## config.mk

```make
export PLATFORM = asap7
export DESIGN_NAME = hwag_coil_sched
export DESIGN_NICKNAME = d
export VERILOG_FILES = /design/src/rtl/hwag_coil_sched_pkg.sv /design/src/rtl/hwag_coil_cfg_bank.sv /design/src/rtl/hwag_coil_sched.sv
export SDC_FILE = /design/constraint.sdc
export NUM_CORES = 1
export LEC_CHECK = 0
export BUFFER_PORTS_ARGS = -buffer_cell BUFx2_ASAP7_75t_R
export CELL_PAD_IN_SITES_DETAIL_PLACEMENT = 0
export CELL_PAD_IN_SITES_GLOBAL_PLACEMENT = 2
export CORE_MARGIN = 1.5
export CORE_UTILIZATION = 46
export CORNER = TC
export DETAILED_ROUTE_END_ITERATION = 16
export GPL_TIMING_DRIVEN = 0
export PLACE_DENSITY_LB_ADDON = 0.05
export SYNTH_ARGS = -nofsm -noshare
export SYNTH_HDL_FRONTEND = slang
export SYNTH_HIERARCHICAL = 1
export SYNTH_MINIMUM_KEEP_SIZE = 0
export SYNTH_SLANG_ARGS = --single-unit
```

## constraint.sdc

```tcl
# times in ps, capacitances in fF
create_clock -name clk -period 1050 [get_ports clk]
set_input_delay 105 -clock clk [delete_from_list [all_inputs] [get_ports clk]]
set_output_delay 105 -clock clk [all_outputs]
set_load 10 [all_outputs]
```

## src/rtl/hwag_coil_sched_pkg.sv

```systemverilog
// hwag_pkg: shared angle-domain definitions for the hwag coil scheduler.
//   AW, ANGLE_MAX    : default angle width and last angle before wrap
//   angle_t          : engine angle type
//   angle_in_window  : wrap-aware test of whether target t lies in (last, cur]
package hwag_pkg;

  localparam int AW        = 13;
  localparam int ANGLE_MAX = 7679;

  typedef logic [AW-1:0] angle_t;

  // Angle moved from last to cur. Without a wrap the window is (last, cur].
  // Across a wrap it is (last, ANGLE_MAX] plus [0, cur]. No movement means
  // an empty window.
  function automatic logic angle_in_window(angle_t last, angle_t cur, angle_t t);
    logic hit;
    if (cur == last)     hit = 1'b0;
    else if (cur > last) hit = (t > last) && (t <= cur);
    else                 hit = (t > last) || (t <= cur);
    return hit;
  endfunction

endpackage

```

## src/rtl/hwag_coil_cfg_bank.sv

```systemverilog
// hwag_coil_cfg_bank: double-buffered set/reset angle storage.
//   clk, rst         : clock, synchronous active-low reset
//   cfg_we/addr/data : write into the shadow bank, addr = {channel, sel}
//   cfg_commit       : arm a shadow->active transfer
//   wrap             : angle wrap seen this cycle; performs an armed transfer
//   commit_pend      : transfer armed, not yet done
//   act_set, act_rst : active angles used by the scheduler
module hwag_coil_cfg_bank #(
  parameter int CH = 4,
  parameter int AW = 13
) (
  input  logic                       clk,
  input  logic                       rst,
  input  logic                       cfg_we,
  input  logic [$clog2(CH):0]        cfg_addr,
  input  logic [AW-1:0]              cfg_data,
  input  logic                       cfg_commit,
  input  logic                       wrap,
  output logic                       commit_pend,
  output logic [CH-1:0][AW-1:0]      act_set,
  output logic [CH-1:0][AW-1:0]      act_rst
);
  import hwag_pkg::*;

  localparam int CHW = $clog2(CH);

  logic [CH-1:0][AW-1:0] sh_set, sh_rst;
  logic [CHW-1:0]        wr_ch;

  assign wr_ch = cfg_addr[CHW:1];

  always_ff @(posedge clk) begin
    if (!rst) begin
      sh_set      <= '0;
      sh_rst      <= '0;
      act_set     <= '0;
      act_rst     <= '0;
      commit_pend <= 1'b0;
    end else begin
      if (cfg_we) begin
        if (cfg_addr[0]) sh_rst[wr_ch] <= cfg_data;
        else             sh_set[wr_ch] <= cfg_data;
      end
      // Both halves of every pair move on the same edge, and a write landing
      // on this edge is not part of the transfer (old shadow is copied).
      if (wrap && commit_pend) begin
        act_set <= sh_set;
        act_rst <= sh_rst;
      end
      // A commit arriving in a wrap cycle re-arms for the following wrap.
      if (cfg_commit) commit_pend <= 1'b1;
      else if (wrap)  commit_pend <= 1'b0;
    end
  end

endmodule

```

## src/rtl/hwag_coil_sched.sv

```systemverilog
// hwag_coil_sched: angle-domain ignition coil scheduler.
//   clk, rst        : clock, synchronous active-low reset
//   hwag_start      : angle valid; low forces coils off and resyncs tracking
//   angle           : engine angle 0..ANGLE_MAX, wraps to 0
//   ch_en           : per-channel enable (0 forces the coil off)
//   cfg_we/addr/data: shadow write, addr = {channel, sel(0=set,1=reset)}
//   cfg_commit      : shadow->active at the next wrap
//   commit_pend     : transfer outstanding
//   coil            : registered coil drive
//   overrun         : sticky, angle changed twice within one scan round
// One channel is evaluated per clock in round-robin order; each channel
// remembers the angle it last saw so events are detected as crossings.
module hwag_coil_sched #(
  parameter int CH        = 4,
  parameter int AW        = hwag_pkg::AW,
  parameter int ANGLE_MAX = hwag_pkg::ANGLE_MAX
) (
  input  logic                  clk,
  input  logic                  rst,
  input  logic                  hwag_start,
  input  logic [AW-1:0]         angle,
  input  logic [CH-1:0]         ch_en,
  input  logic                  cfg_we,
  input  logic [$clog2(CH):0]   cfg_addr,
  input  logic [AW-1:0]         cfg_data,
  input  logic                  cfg_commit,
  output logic                  commit_pend,
  output logic [CH-1:0]         coil,
  output logic                  overrun
);
  import hwag_pkg::*;

  localparam int              CHW    = $clog2(CH);
  localparam logic [AW-1:0]   AMAX   = ANGLE_MAX[AW-1:0];
  localparam logic [AW:0]     PERIOD = ANGLE_MAX[AW:0] + 1'b1;

  logic [CHW-1:0]        slot, chg_slot;
  logic [AW-1:0]         ang_q;
  logic [CH-1:0][AW-1:0] last, act_set, act_rst;
  logic                  track;
  logic                  wrap, chg;

  logic [AW-1:0]         cur_last, t_set, t_rst;
  logic                  hit_set, hit_rst, coil_eval;
  logic [AW:0]           d_set, d_rst;

  // Forward angular distance from 'from' to 'to', going through the wrap.
  function automatic logic [AW:0] fwd_dist(input logic [AW-1:0] from, input logic [AW-1:0] to);
    return (to > from) ? ({1'b0, to} - {1'b0, from})
                       : ({1'b0, to} + PERIOD - {1'b0, from});
  endfunction

  assign wrap = hwag_start && (angle < ang_q);
  assign chg  = hwag_start && (angle != ang_q);

  hwag_coil_cfg_bank #(.CH(CH), .AW(AW)) u_bank (
    .clk         (clk),
    .rst         (rst),
    .cfg_we      (cfg_we),
    .cfg_addr    (cfg_addr),
    .cfg_data    (cfg_data),
    .cfg_commit  (cfg_commit),
    .wrap        (wrap),
    .commit_pend (commit_pend),
    .act_set     (act_set),
    .act_rst     (act_rst)
  );

  assign cur_last = last[slot];
  assign t_set    = act_set[slot];
  assign t_rst    = act_rst[slot];

  // Targets beyond the wheel range are storable but can never be crossed.
  assign hit_set = (t_set <= AMAX) && angle_in_window(cur_last, angle, t_set);
  assign hit_rst = (t_rst <= AMAX) && angle_in_window(cur_last, angle, t_rst);
  assign d_set   = fwd_dist(cur_last, t_set);
  assign d_rst   = fwd_dist(cur_last, t_rst);

  // When both events fall in one window the later one decides the final
  // level; equal angles give equal distances and so resolve to off.
  always_comb begin
    coil_eval = coil[slot];
    if (hit_set && hit_rst) coil_eval = (d_set > d_rst);
    else if (hit_set)       coil_eval = 1'b1;
    else if (hit_rst)       coil_eval = 1'b0;
  end

  always_ff @(posedge clk) begin
    if (!rst) begin
      slot     <= '0;
      ang_q    <= '0;
      last     <= '0;
      coil     <= '0;
      overrun  <= 1'b0;
      track    <= 1'b0;
      chg_slot <= '0;
    end else begin
      slot  <= slot + 1'b1;
      ang_q <= angle;
      if (!hwag_start) begin
        // Resync every channel so re-start does not replay skipped angles.
        coil <= '0;
        last <= {CH{angle}};
      end else begin
        coil       <= coil & ch_en;
        coil[slot] <= coil_eval & ch_en[slot];
        last[slot] <= angle;
      end
      // A change arms tracking at the current slot; the round is complete
      // once the slot counter comes back to it. Another change before then
      // means some channel never saw the intermediate angle.
      if (chg) begin
        if (track && (slot != chg_slot)) overrun <= 1'b1;
        track    <= 1'b1;
        chg_slot <= slot;
      end else if (track && (slot == chg_slot)) begin
        track <= 1'b0;
      end
    end
  end

endmodule

```

# Word-level counts from Yosys, hierarchy flattened

Index checks and enable logic that the tools add are counted.
W data, S select, Z words.

Register bits: 284
Output and inout bits: 6
Logic and storage cells: 108

Add/subtract/negate cells: 7
Magnitude comparators: 13
Equal/unequal tests: 4
Muxes and demuxes: 34
Bitwise operators: 3
Reductions and logical operators: 20

Operators by type and width:

| operator                 | number |
|---|---|
| $bwmux W52               | 3 |
| $bmux W13 S2             | 3 |
| $mux W13                 | 5 |
| $demux W13 S2            | 2 |
| $mux W52                 | 1 |
| $gt A13 B13 Y1           | 3 |
| $add A13 B13 Y14 const B | 2 |
| $mux W14                 | 2 |
| $sub A13 B13 Y14         | 2 |
| $sub A14 B13 Y14         | 2 |
| $le A13 B13 Y1           | 2 |
| $le A13 B13 Y1 const B   | 2 |
| $gt A14 B14 Y1           | 1 |
| $mux W1                  | 14 |
| $eq A13 B13 Y1           | 1 |
| $lt A13 B13 Y1           | 1 |
| $ne A13 B13 Y1           | 1 |
| $logic_and A1 B1 Y1      | 12 |
| $reduce_and A2 Y1        | 4 |
| $lt A2 B3 Y1 const B     | 2 |
| $and A4 B4 Y4            | 1 |
| $bmux W1 S2              | 2 |
| $bwmux W4                | 1 |
| $ge A2 B1 Y1 const B     | 2 |
| other kinds (8)          | 10 |

# Depth between registers and ports, before layout

Gate-level depths: netlist of the first run.

Word-level depth: 12
Gate-level depth with buffers: 21
Mapped depth without buffers: 19

# Hierarchy

The synthesis of the first run kept the hierarchy.

Modules (own cells, without submodules):

| module             | times used | cells each | area each (um^2) | seq. area each (um^2) |
|---|---|---|---|---|
| hwag_coil_sched    | 1          | 1,198      | 146.310          | 21.870 |
| hwag_coil_cfg_bank | 1          | 952        | 123.434          | 60.944 |

# Worst setup path before layout of the first run

OpenSTA, ideal clock, no wires.

Kind: register to register
From: register slot[1]
To: register coil[0]
Arrival time: 660.2 ps
Data required time: 1,029.9 ps
Slack: 369.6 ps
Cell stages (with the launch flop): 19
Buffers on the path: 2
Period minus slack after synthesis: 680.4 ps
Cell sequence: DFFHQNx1 -> BUFx2 -> BUFx2 -> AO211x2 -> NAND2x1 -> FAx1 -> OR2x2 -> AO221x1 -> NOR3x1 -> OA211x2 -> OA211x2 -> OR3x1 -> AOI21x1 -> AO21x1 -> OA211x2 -> AND4x1 -> AO211x2 -> AND3x1 -> OA211x2

Longest elaborated chain between the ends: 12

RTL lines:

| what                                                      | RTL line               | source |
|---|---|---|
| start: declaration                                        | hwag_coil_sched.sv:37  | `logic [CHW-1:0] slot, chg_slot;` |
| start signal: assignment                                  | hwag_coil_sched.sv:98  | `slot <= slot + 1'b1;` |
| branches (longest 11 deep; another with $add A13 B13 Y14) | --                     |  |
| $bwmux W4 (*)                                             | hwag_coil_sched.sv:106 | `coil[slot] <= coil_eval & ch_en[slot];` |
| end signal: assignment                                    | hwag_coil_sched.sv:105 | `coil <= coil & ch_en;` |
| end signal: indexed assignment                            | hwag_coil_sched.sv:106 |  |
| end: declaration                                          | hwag_coil_sched.sv:28  | `output logic [CH-1:0] coil,` |

Mark *: on every way between the ends. The select of a mux whose other input is x is not followed.
A chain may end at the register's enable or synchronous reset.

# Final worst setup path of the first run

Same ends and word-level chain as after synthesis.

==> metrics.cfg, run 1 <==
[run_status]
status=finished clean

[cells_and_area]
areaGrowthSynthToFinish_pct=5.97
drive_above_1_share_pct=42.0
final_cells=2401
layout_commonest_cell=INVx1
final_cell_mix=INVx1, OA211x2, DFFHQNx1
n_antenna_cell=0
finalNetCount=2258
fin_util_pct=49.2

[die]
num_rows=89
dieWidth_um=27.2
coreArea_um2=581
start_util_pct=46.4
ioPinCount=44
dieArea_um2=741
die_h_um=27.2

[placed_design]
io_buffers=41
dp_hpwl_um=6630
gp_congestion=0.661
placedCellCount=2369
place_ws_ps=236

[grt]
use_m4_pct=1.65
grt_max_degree=23
gr-usage-m3_pct=27.6
busiest_layer=M2
overflow=0
track_usage_pct=12.8
grt_util_m2_pct=30.3
grt_pass1_vias=17400
grt_pass1_wl_um=11400

[pwr]
clockPowerShare_pct=27.6
static-leakage-power_uw=0.244
p_seq_share_pct=35.6
p_int_uw=650
p_comb_share_pct=36.8
powerDensity_mw_per_mm2=3400
irDropWorstVdd_mv=1.12
p_switching_uw=322
sw_frac_of_total_pct=33.1

[timing]
finalCritPeriodShare_pct=78.8
min_period_ps=827
fin_worst_skew_ps=10.1
rsz0062_at_grt=false
finalSetupTns_ps=0
slew_violations=0
maxSlewHeadroom_pct=53.8
setup_viol=0
timing.final.ws_setup_ps=223
fmax_mhz=1210
worst_pin_slew_ps=148
hold_viol_final=0

[setup_path]
reg2reg_to=coil[0]
cp-start-kind=flip-flop
cp_data_required_time_ps=1128
cpMaxStageDelayCell=FAx1
reg2regPathDepth=19
ff2ff_setup_slack_ps=223
cp_num_buf_inv=3
arrival_ps=905
cp-end-kind=flip-flop
crit_fanout=10
cp_top_family=compound AO/OA/AOI/OAI gates
r2r-start=slot[1]
path_class=flip-flop to flip-flop
critPathMostFrequentCell=OA211x2
cp_slowest_stage_delay_ps=118
crit_chain=INVx2, BUFx3, BUFx3, AO211x2, NAND2x1, FAx1, OR2x2, AO221x1, NOR3x1, OA211x2, OA211x2, OR3x1, AOI21x1, AO21x1, AOI221x1, AND5x1, AOI21x1, AND3x1, OA211x2

[synth]
synth_nets=2197
synth_cell_types=46
ys_ff_latch=284
synth_area_per_cell_um2=0.125
synthArstFlopShare_pct=0
synth-main-ff-cell=DFFHQNx1
syn-cell-area_um2=270
syn_inst=2150
seq_area_frac_synth_pct=30.7
yosys_warnings=33

[drt]
post_drt_wl_per_cell_um=3.42
antenna_left=0
via_per_inst=8.79
drcViolationCount=0
first_iter_violations=584
via_count=21100
drt_wl_total_um=8220
firstDrtPassIters=4

[cts]
cts_buffer_depth=3
cts_made_buffers=18
cts_tree=built
post_cts_resized=0
ctsHoldBuffers=0
clk_pin_slew_ps=16
clock_latency_ps=93
cts_setup_buffers=0
h-tree-depth=1
cts_root_buf=BUFx8
clock-sinks=284

[worst_hold_path]
holdPathEnd=u_bank/commit_pend
holdPathStages=3
hp-start=cfg_commit
hold_class=input pin to flip-flop

[run]
maxCapViolations=0

synthesized netlist by cell type, drive strengths merged (15+ instances only):
cell	n	area, um2
NAND2	101	8.89
AO211	62	14.5
AO22	15	1.97
NOR2	83	7.26
OA21	31	3.16
OR3	158	13.8
AO21	71	6.21
INV	294	13.0
AO221	15	2.19
DFFHQN	284	82.8
OR2	37	3.24
BUF	176	13.9
OR4	80	8.16
AND2	145	12.7
AND3	21	1.84
XNOR2	53	8.51
OR5	32	3.73
OA211	286	33.4
MAJ	37	4.86
AOI21	16	1.87
AOI211	53	9.27
kinds of logic after synthesis:
group / count (synthesis) / share of synthesized area, %
buffers and inverters: 470 / 9.96
XOR/XNOR: 64 / 3.81
adder cells (fa/ha/maj): 46 / 2.48
AND/OR/NAND/NOR: 684 / 23.4
flip-flops: 284 / 30.7
AO/OA/AOI/OAI: 602 / 29.7
flip-flops by register name, summed over array words and instances (netlist names):
name / flops
u_bank/act_rst: 52
chg_slot: 2
u_bank/act_set: 52
track: 1
u_bank/sh_rst: 52
slot: 2
last: 52
coil: 4
overrun: 1
ang_q: 13
u_bank/commit_pend: 1
u_bank/sh_set: 52
stage by stage:
step	power (uW)	instance area, um2	hold WS [ps]
after floorplan	654	270	62.1
after CTS	972	286	48.1
after detailed placement	712	278	65.3
final	972	286	53.6
after global placement	710	278	64.0
after global routing	994	286	47.8
area by class of cell:
| cell class | count | area [um2] |
|---|---|---|
| buffer | 176 | 13.9 |
| sequential | 284 | 82.8 |
| timing repair buffer | 41 | 2.99 |
| multi-input combinational | 1396 | 160 |
| tap | 178 | 5.19 |
| clock buffer | 28 | 7.23 |
| fill | 3168 | 295 |
| inverter | 294 | 13.0 |
| clock inverter | 4 | 0.700 |
tightest hold or removal path, cell delays in order:
cell    delay [ps]
BUFx2           17
AO21x1          17
AND2x2          18
power by group through the flow:
stage | clock network [uW] | registers [uW] | logic, uW
after detailed placement | 0 | 357 | 355
final | 268 | 346 | 358
after global routing | 278 | 346 | 370
after global placement | 0 | 357 | 353
after CTS | 269 | 347 | 356
after floorplan | 0 | 355 | 298
per-layer routing:
layer,routed length (um),share of wire [%]
M2,3240,39
M3,4170,51
M4,617,7.5
M5,197,2.4
M6,0,0
M7,0,0
how the worst max path moves through the flow:
stage	from	to	slack (ps)	cells past startpoint
floorplan	slot[1]	coil[0]	370	18
global placement	slot[1]	coil[2]	236	17
detailed placement	slot[1]	coil[3]	236	19
CTS	slot[1]	coil[0]	238	19
global route	slot[1]	coil[0]	208	17
finish	slot[1]	coil[0]	223	19
(Power assumes the default switching activity.)
==> run 2: changes to the inputs <==
--- a/config.mk
+++ b/config.mk
@@ -9,7 +9,7 @@
 export CELL_PAD_IN_SITES_DETAIL_PLACEMENT = 0
 export CELL_PAD_IN_SITES_GLOBAL_PLACEMENT = 2
 export CORE_MARGIN = 1.5
-export CORE_UTILIZATION = 46
+export CORE_UTILIZATION = 42
 export CORNER = TC
 export DETAILED_ROUTE_END_ITERATION = 16
 export GPL_TIMING_DRIVEN = 0
==> constraint.sdc (replaced) <==
# times in ps, capacitances in fF
create_clock -name clk -period 830 [get_ports clk]
set_input_delay 83 -clock clk [delete_from_list [all_inputs] [get_ports clk]]
set_output_delay 83 -clock clk [all_outputs]
set_load 10 [all_outputs]
==> metrics.cfg, run 2 (synthesized netlist as in run 1, its figures left out) <==
[pwr]
p_seq_share_pct=35.2  ; -0.4 points
p_switching_uw=410  ; +27%
irDropWorstVdd_mv=1.73  ; +55%
finalPower_uw=1240  ; +28%
powerDensity_mw_per_mm2=4310  ; +27%
p_comb_share_pct=36.4  ; -0.4 points
static-leakage-power_uw=0.245  ; +0.51%
sw_frac_of_total_pct=32.9  ; -0.19 points
p_int_uw=834  ; +28%
clockPowerShare_pct=28.4  ; +0.8 points

[die]
dieWidth_um=28.3  ; +4.1%
dieArea_um2=803  ; +8.5%
die_h_um=28.3  ; +4.1%
start_util_pct=42.4  ; -4.0 points
num_rows=93  ; +4.5%
coreArea_um2=636  ; +9.4%
ioPinCount=44  ; unchanged

[cts]
cts_buffer_depth=3  ; unchanged
cts_made_buffers=18  ; unchanged
clock_latency_ps=93  ; about the same
h-tree-depth=1  ; unchanged
cts_root_buf=BUFx8
cts_tree=built
clk_pin_slew_ps=19  ; +3 ps
clock-sinks=284  ; unchanged
post_cts_resized=0  ; unchanged

[setup_path]
reg2reg_to=coil[3]
cp_slowest_stage_delay_ps=124  ; +6 ps
crit_fanout=10  ; unchanged
cp-end-kind=flip-flop
cp_data_required_time_ps=909  ; -219 ps
crit_chain=INVx2, BUFx3, BUFx3, AO211x2, AND2x2, AND3x1, FAx1, OR4x1, OR4x1, AND3x1, OR3x1, AO22x1, OA211x2, AND2x2, AOI21x1, AND3x1, OA211x2
critPathMostFrequentCell=AND3x1
r2r-start=slot[1]
cp-start-kind=flip-flop
reg2regPathDepth=17  ; -2
crit_cells=17  ; -2
cp-startpoint=slot[1]
cp_num_buf_inv=3  ; unchanged
arrival_ps=889  ; -16 ps
cp_top_family=simple AND/OR/NAND/NOR gates
path_class=flip-flop to flip-flop
cpMaxStageDelayCell=FAx1
ff2ff_setup_slack_ps=20  ; -203 ps
crit_path_end=coil[3]

[drt]
post_drt_wl_per_cell_um=3.39  ; -1.0%
antenna_left=0  ; unchanged
first_iter_violations=587  ; +0.51%
via_count=20600  ; -2.4%
drt_wl_total_um=8340  ; +1.4%
firstDrtPassIters=4  ; unchanged
via_per_inst=8.37  ; -4.8%
drcViolationCount=0  ; unchanged

[placed_design]
io_buffers=41  ; unchanged
dp_hpwl_um=6850  ; +3.3%
gp_congestion=0.627  ; -5.2%

[run]
maxCapViolations=0  ; unchanged

[cells_and_area]
areaGrowthSynthToFinish_pct=6.92
finalNetCount=2262  ; +0.18%
drive_above_1_share_pct=42.1  ; +0.10 points
fillers=3410  ; +7.6%
final_cell_mix=INVx1, OA211x2, DFFHQNx1
n_antenna_cell=0  ; unchanged
layout_commonest_cell=INVx1

[timing]
fin_worst_skew_ps=13.1  ; +3.06 ps
min_period_ps=810  ; -17.0 ps
fmax_mhz=1230  ; +2.1%
finalSetupTns_ps=0  ; unchanged
rsz0062_at_grt=false
maxSlewHeadroom_pct=51.5  ; -2.3 points
setup_viol=0  ; unchanged
worst_pin_slew_ps=155  ; +7.30 ps
fin_hold_ws_ps=32.6  ; -21.0 ps
hold_viol_final=0  ; unchanged
slew_violations=0  ; unchanged
finalCritPeriodShare_pct=97.6  ; +19 points

[run_status]
status=finished clean

[worst_hold_path]
hold_class=input pin to flip-flop

[grt]
overflow=0  ; unchanged
grt_max_degree=25  ; +8.7%
grt_pass1_wl_um=11600  ; +2.5%
track_usage_pct=12.1  ; -0.71 points
grt_pass1_vias=17800  ; +2.4%

## run 2: area by class of cell
type                       instances  area (um2)  area share (%)
multi-input combinational       1396         160            55.5
tap                              233        6.79            2.36
clock inverter                     6        1.14           0.394
clock buffer                      26        7.41            2.57
inverter                         294        13.0            4.49
timing repair buffer              45        3.34            1.16
sequential                       284        82.8            28.7
buffer                           176        13.9            4.82
## run 2: power by group through the flow
stage,sequential [uW],combinational (uW),clock (uW)
floorplan,450,377,0
global placement,451,447,0
detailed placement,451,449,0
CTS,438,450,357
global route,437,471,368
finish,437,453,353
## run 2: worst min-delay path: stages
cell and delay [ps]:
BUFx2 16, AO21x1 19, AND2x2 19
## run 2: stage by stage
step / area, um2 / cells / utilization, % / setup WS [ps]
5_1_grt: 288 / 2460 / 45.4 / 4.14
6_report: 288 / 2460 / 45.4 / 19.9
3_3_place_gp: 280 / 2424 / 44.0 / 23.3
2_1_floorplan: 270 / 2150 / - / 150
3_5_place_dp: 280 / 2424 / 44.0 / 23.1
4_1_cts: 288 / 2456 / 45.3 / 23.6
## run 2: metal layers
metal | vias up | GRT usage (%) | routed length (um)
M7 | - | 0 | 0
M6 | 0 | 0 | 0
M5 | 0 | 2.84 | 274
M4 | 130 | 1.73 | 529
M3 | 1047 | 25.7 | 4150
M2 | 11700 | 28.1 | 3390
M1 | 7738 | - | -
## run 2: worst min path at each step
stage,from,end,slack (ps),cells after the start
detailed placement,track,track,65,2
global placement,track,track,65,2
CTS,hwag_start,track,33,3
floorplan,track,track,62,2
finish,cfg_commit,u_bank/commit_pend,33,3
global route,cfg_commit,u_bank/commit_pend,33,3
## run 2: timing repair
action / CTS / global route
hold buffers: 0 / 0
setup buffers: 0 / 4
endpoints found under the hold margin: 0 / 0
setup endpoints to repair: 0 / 4
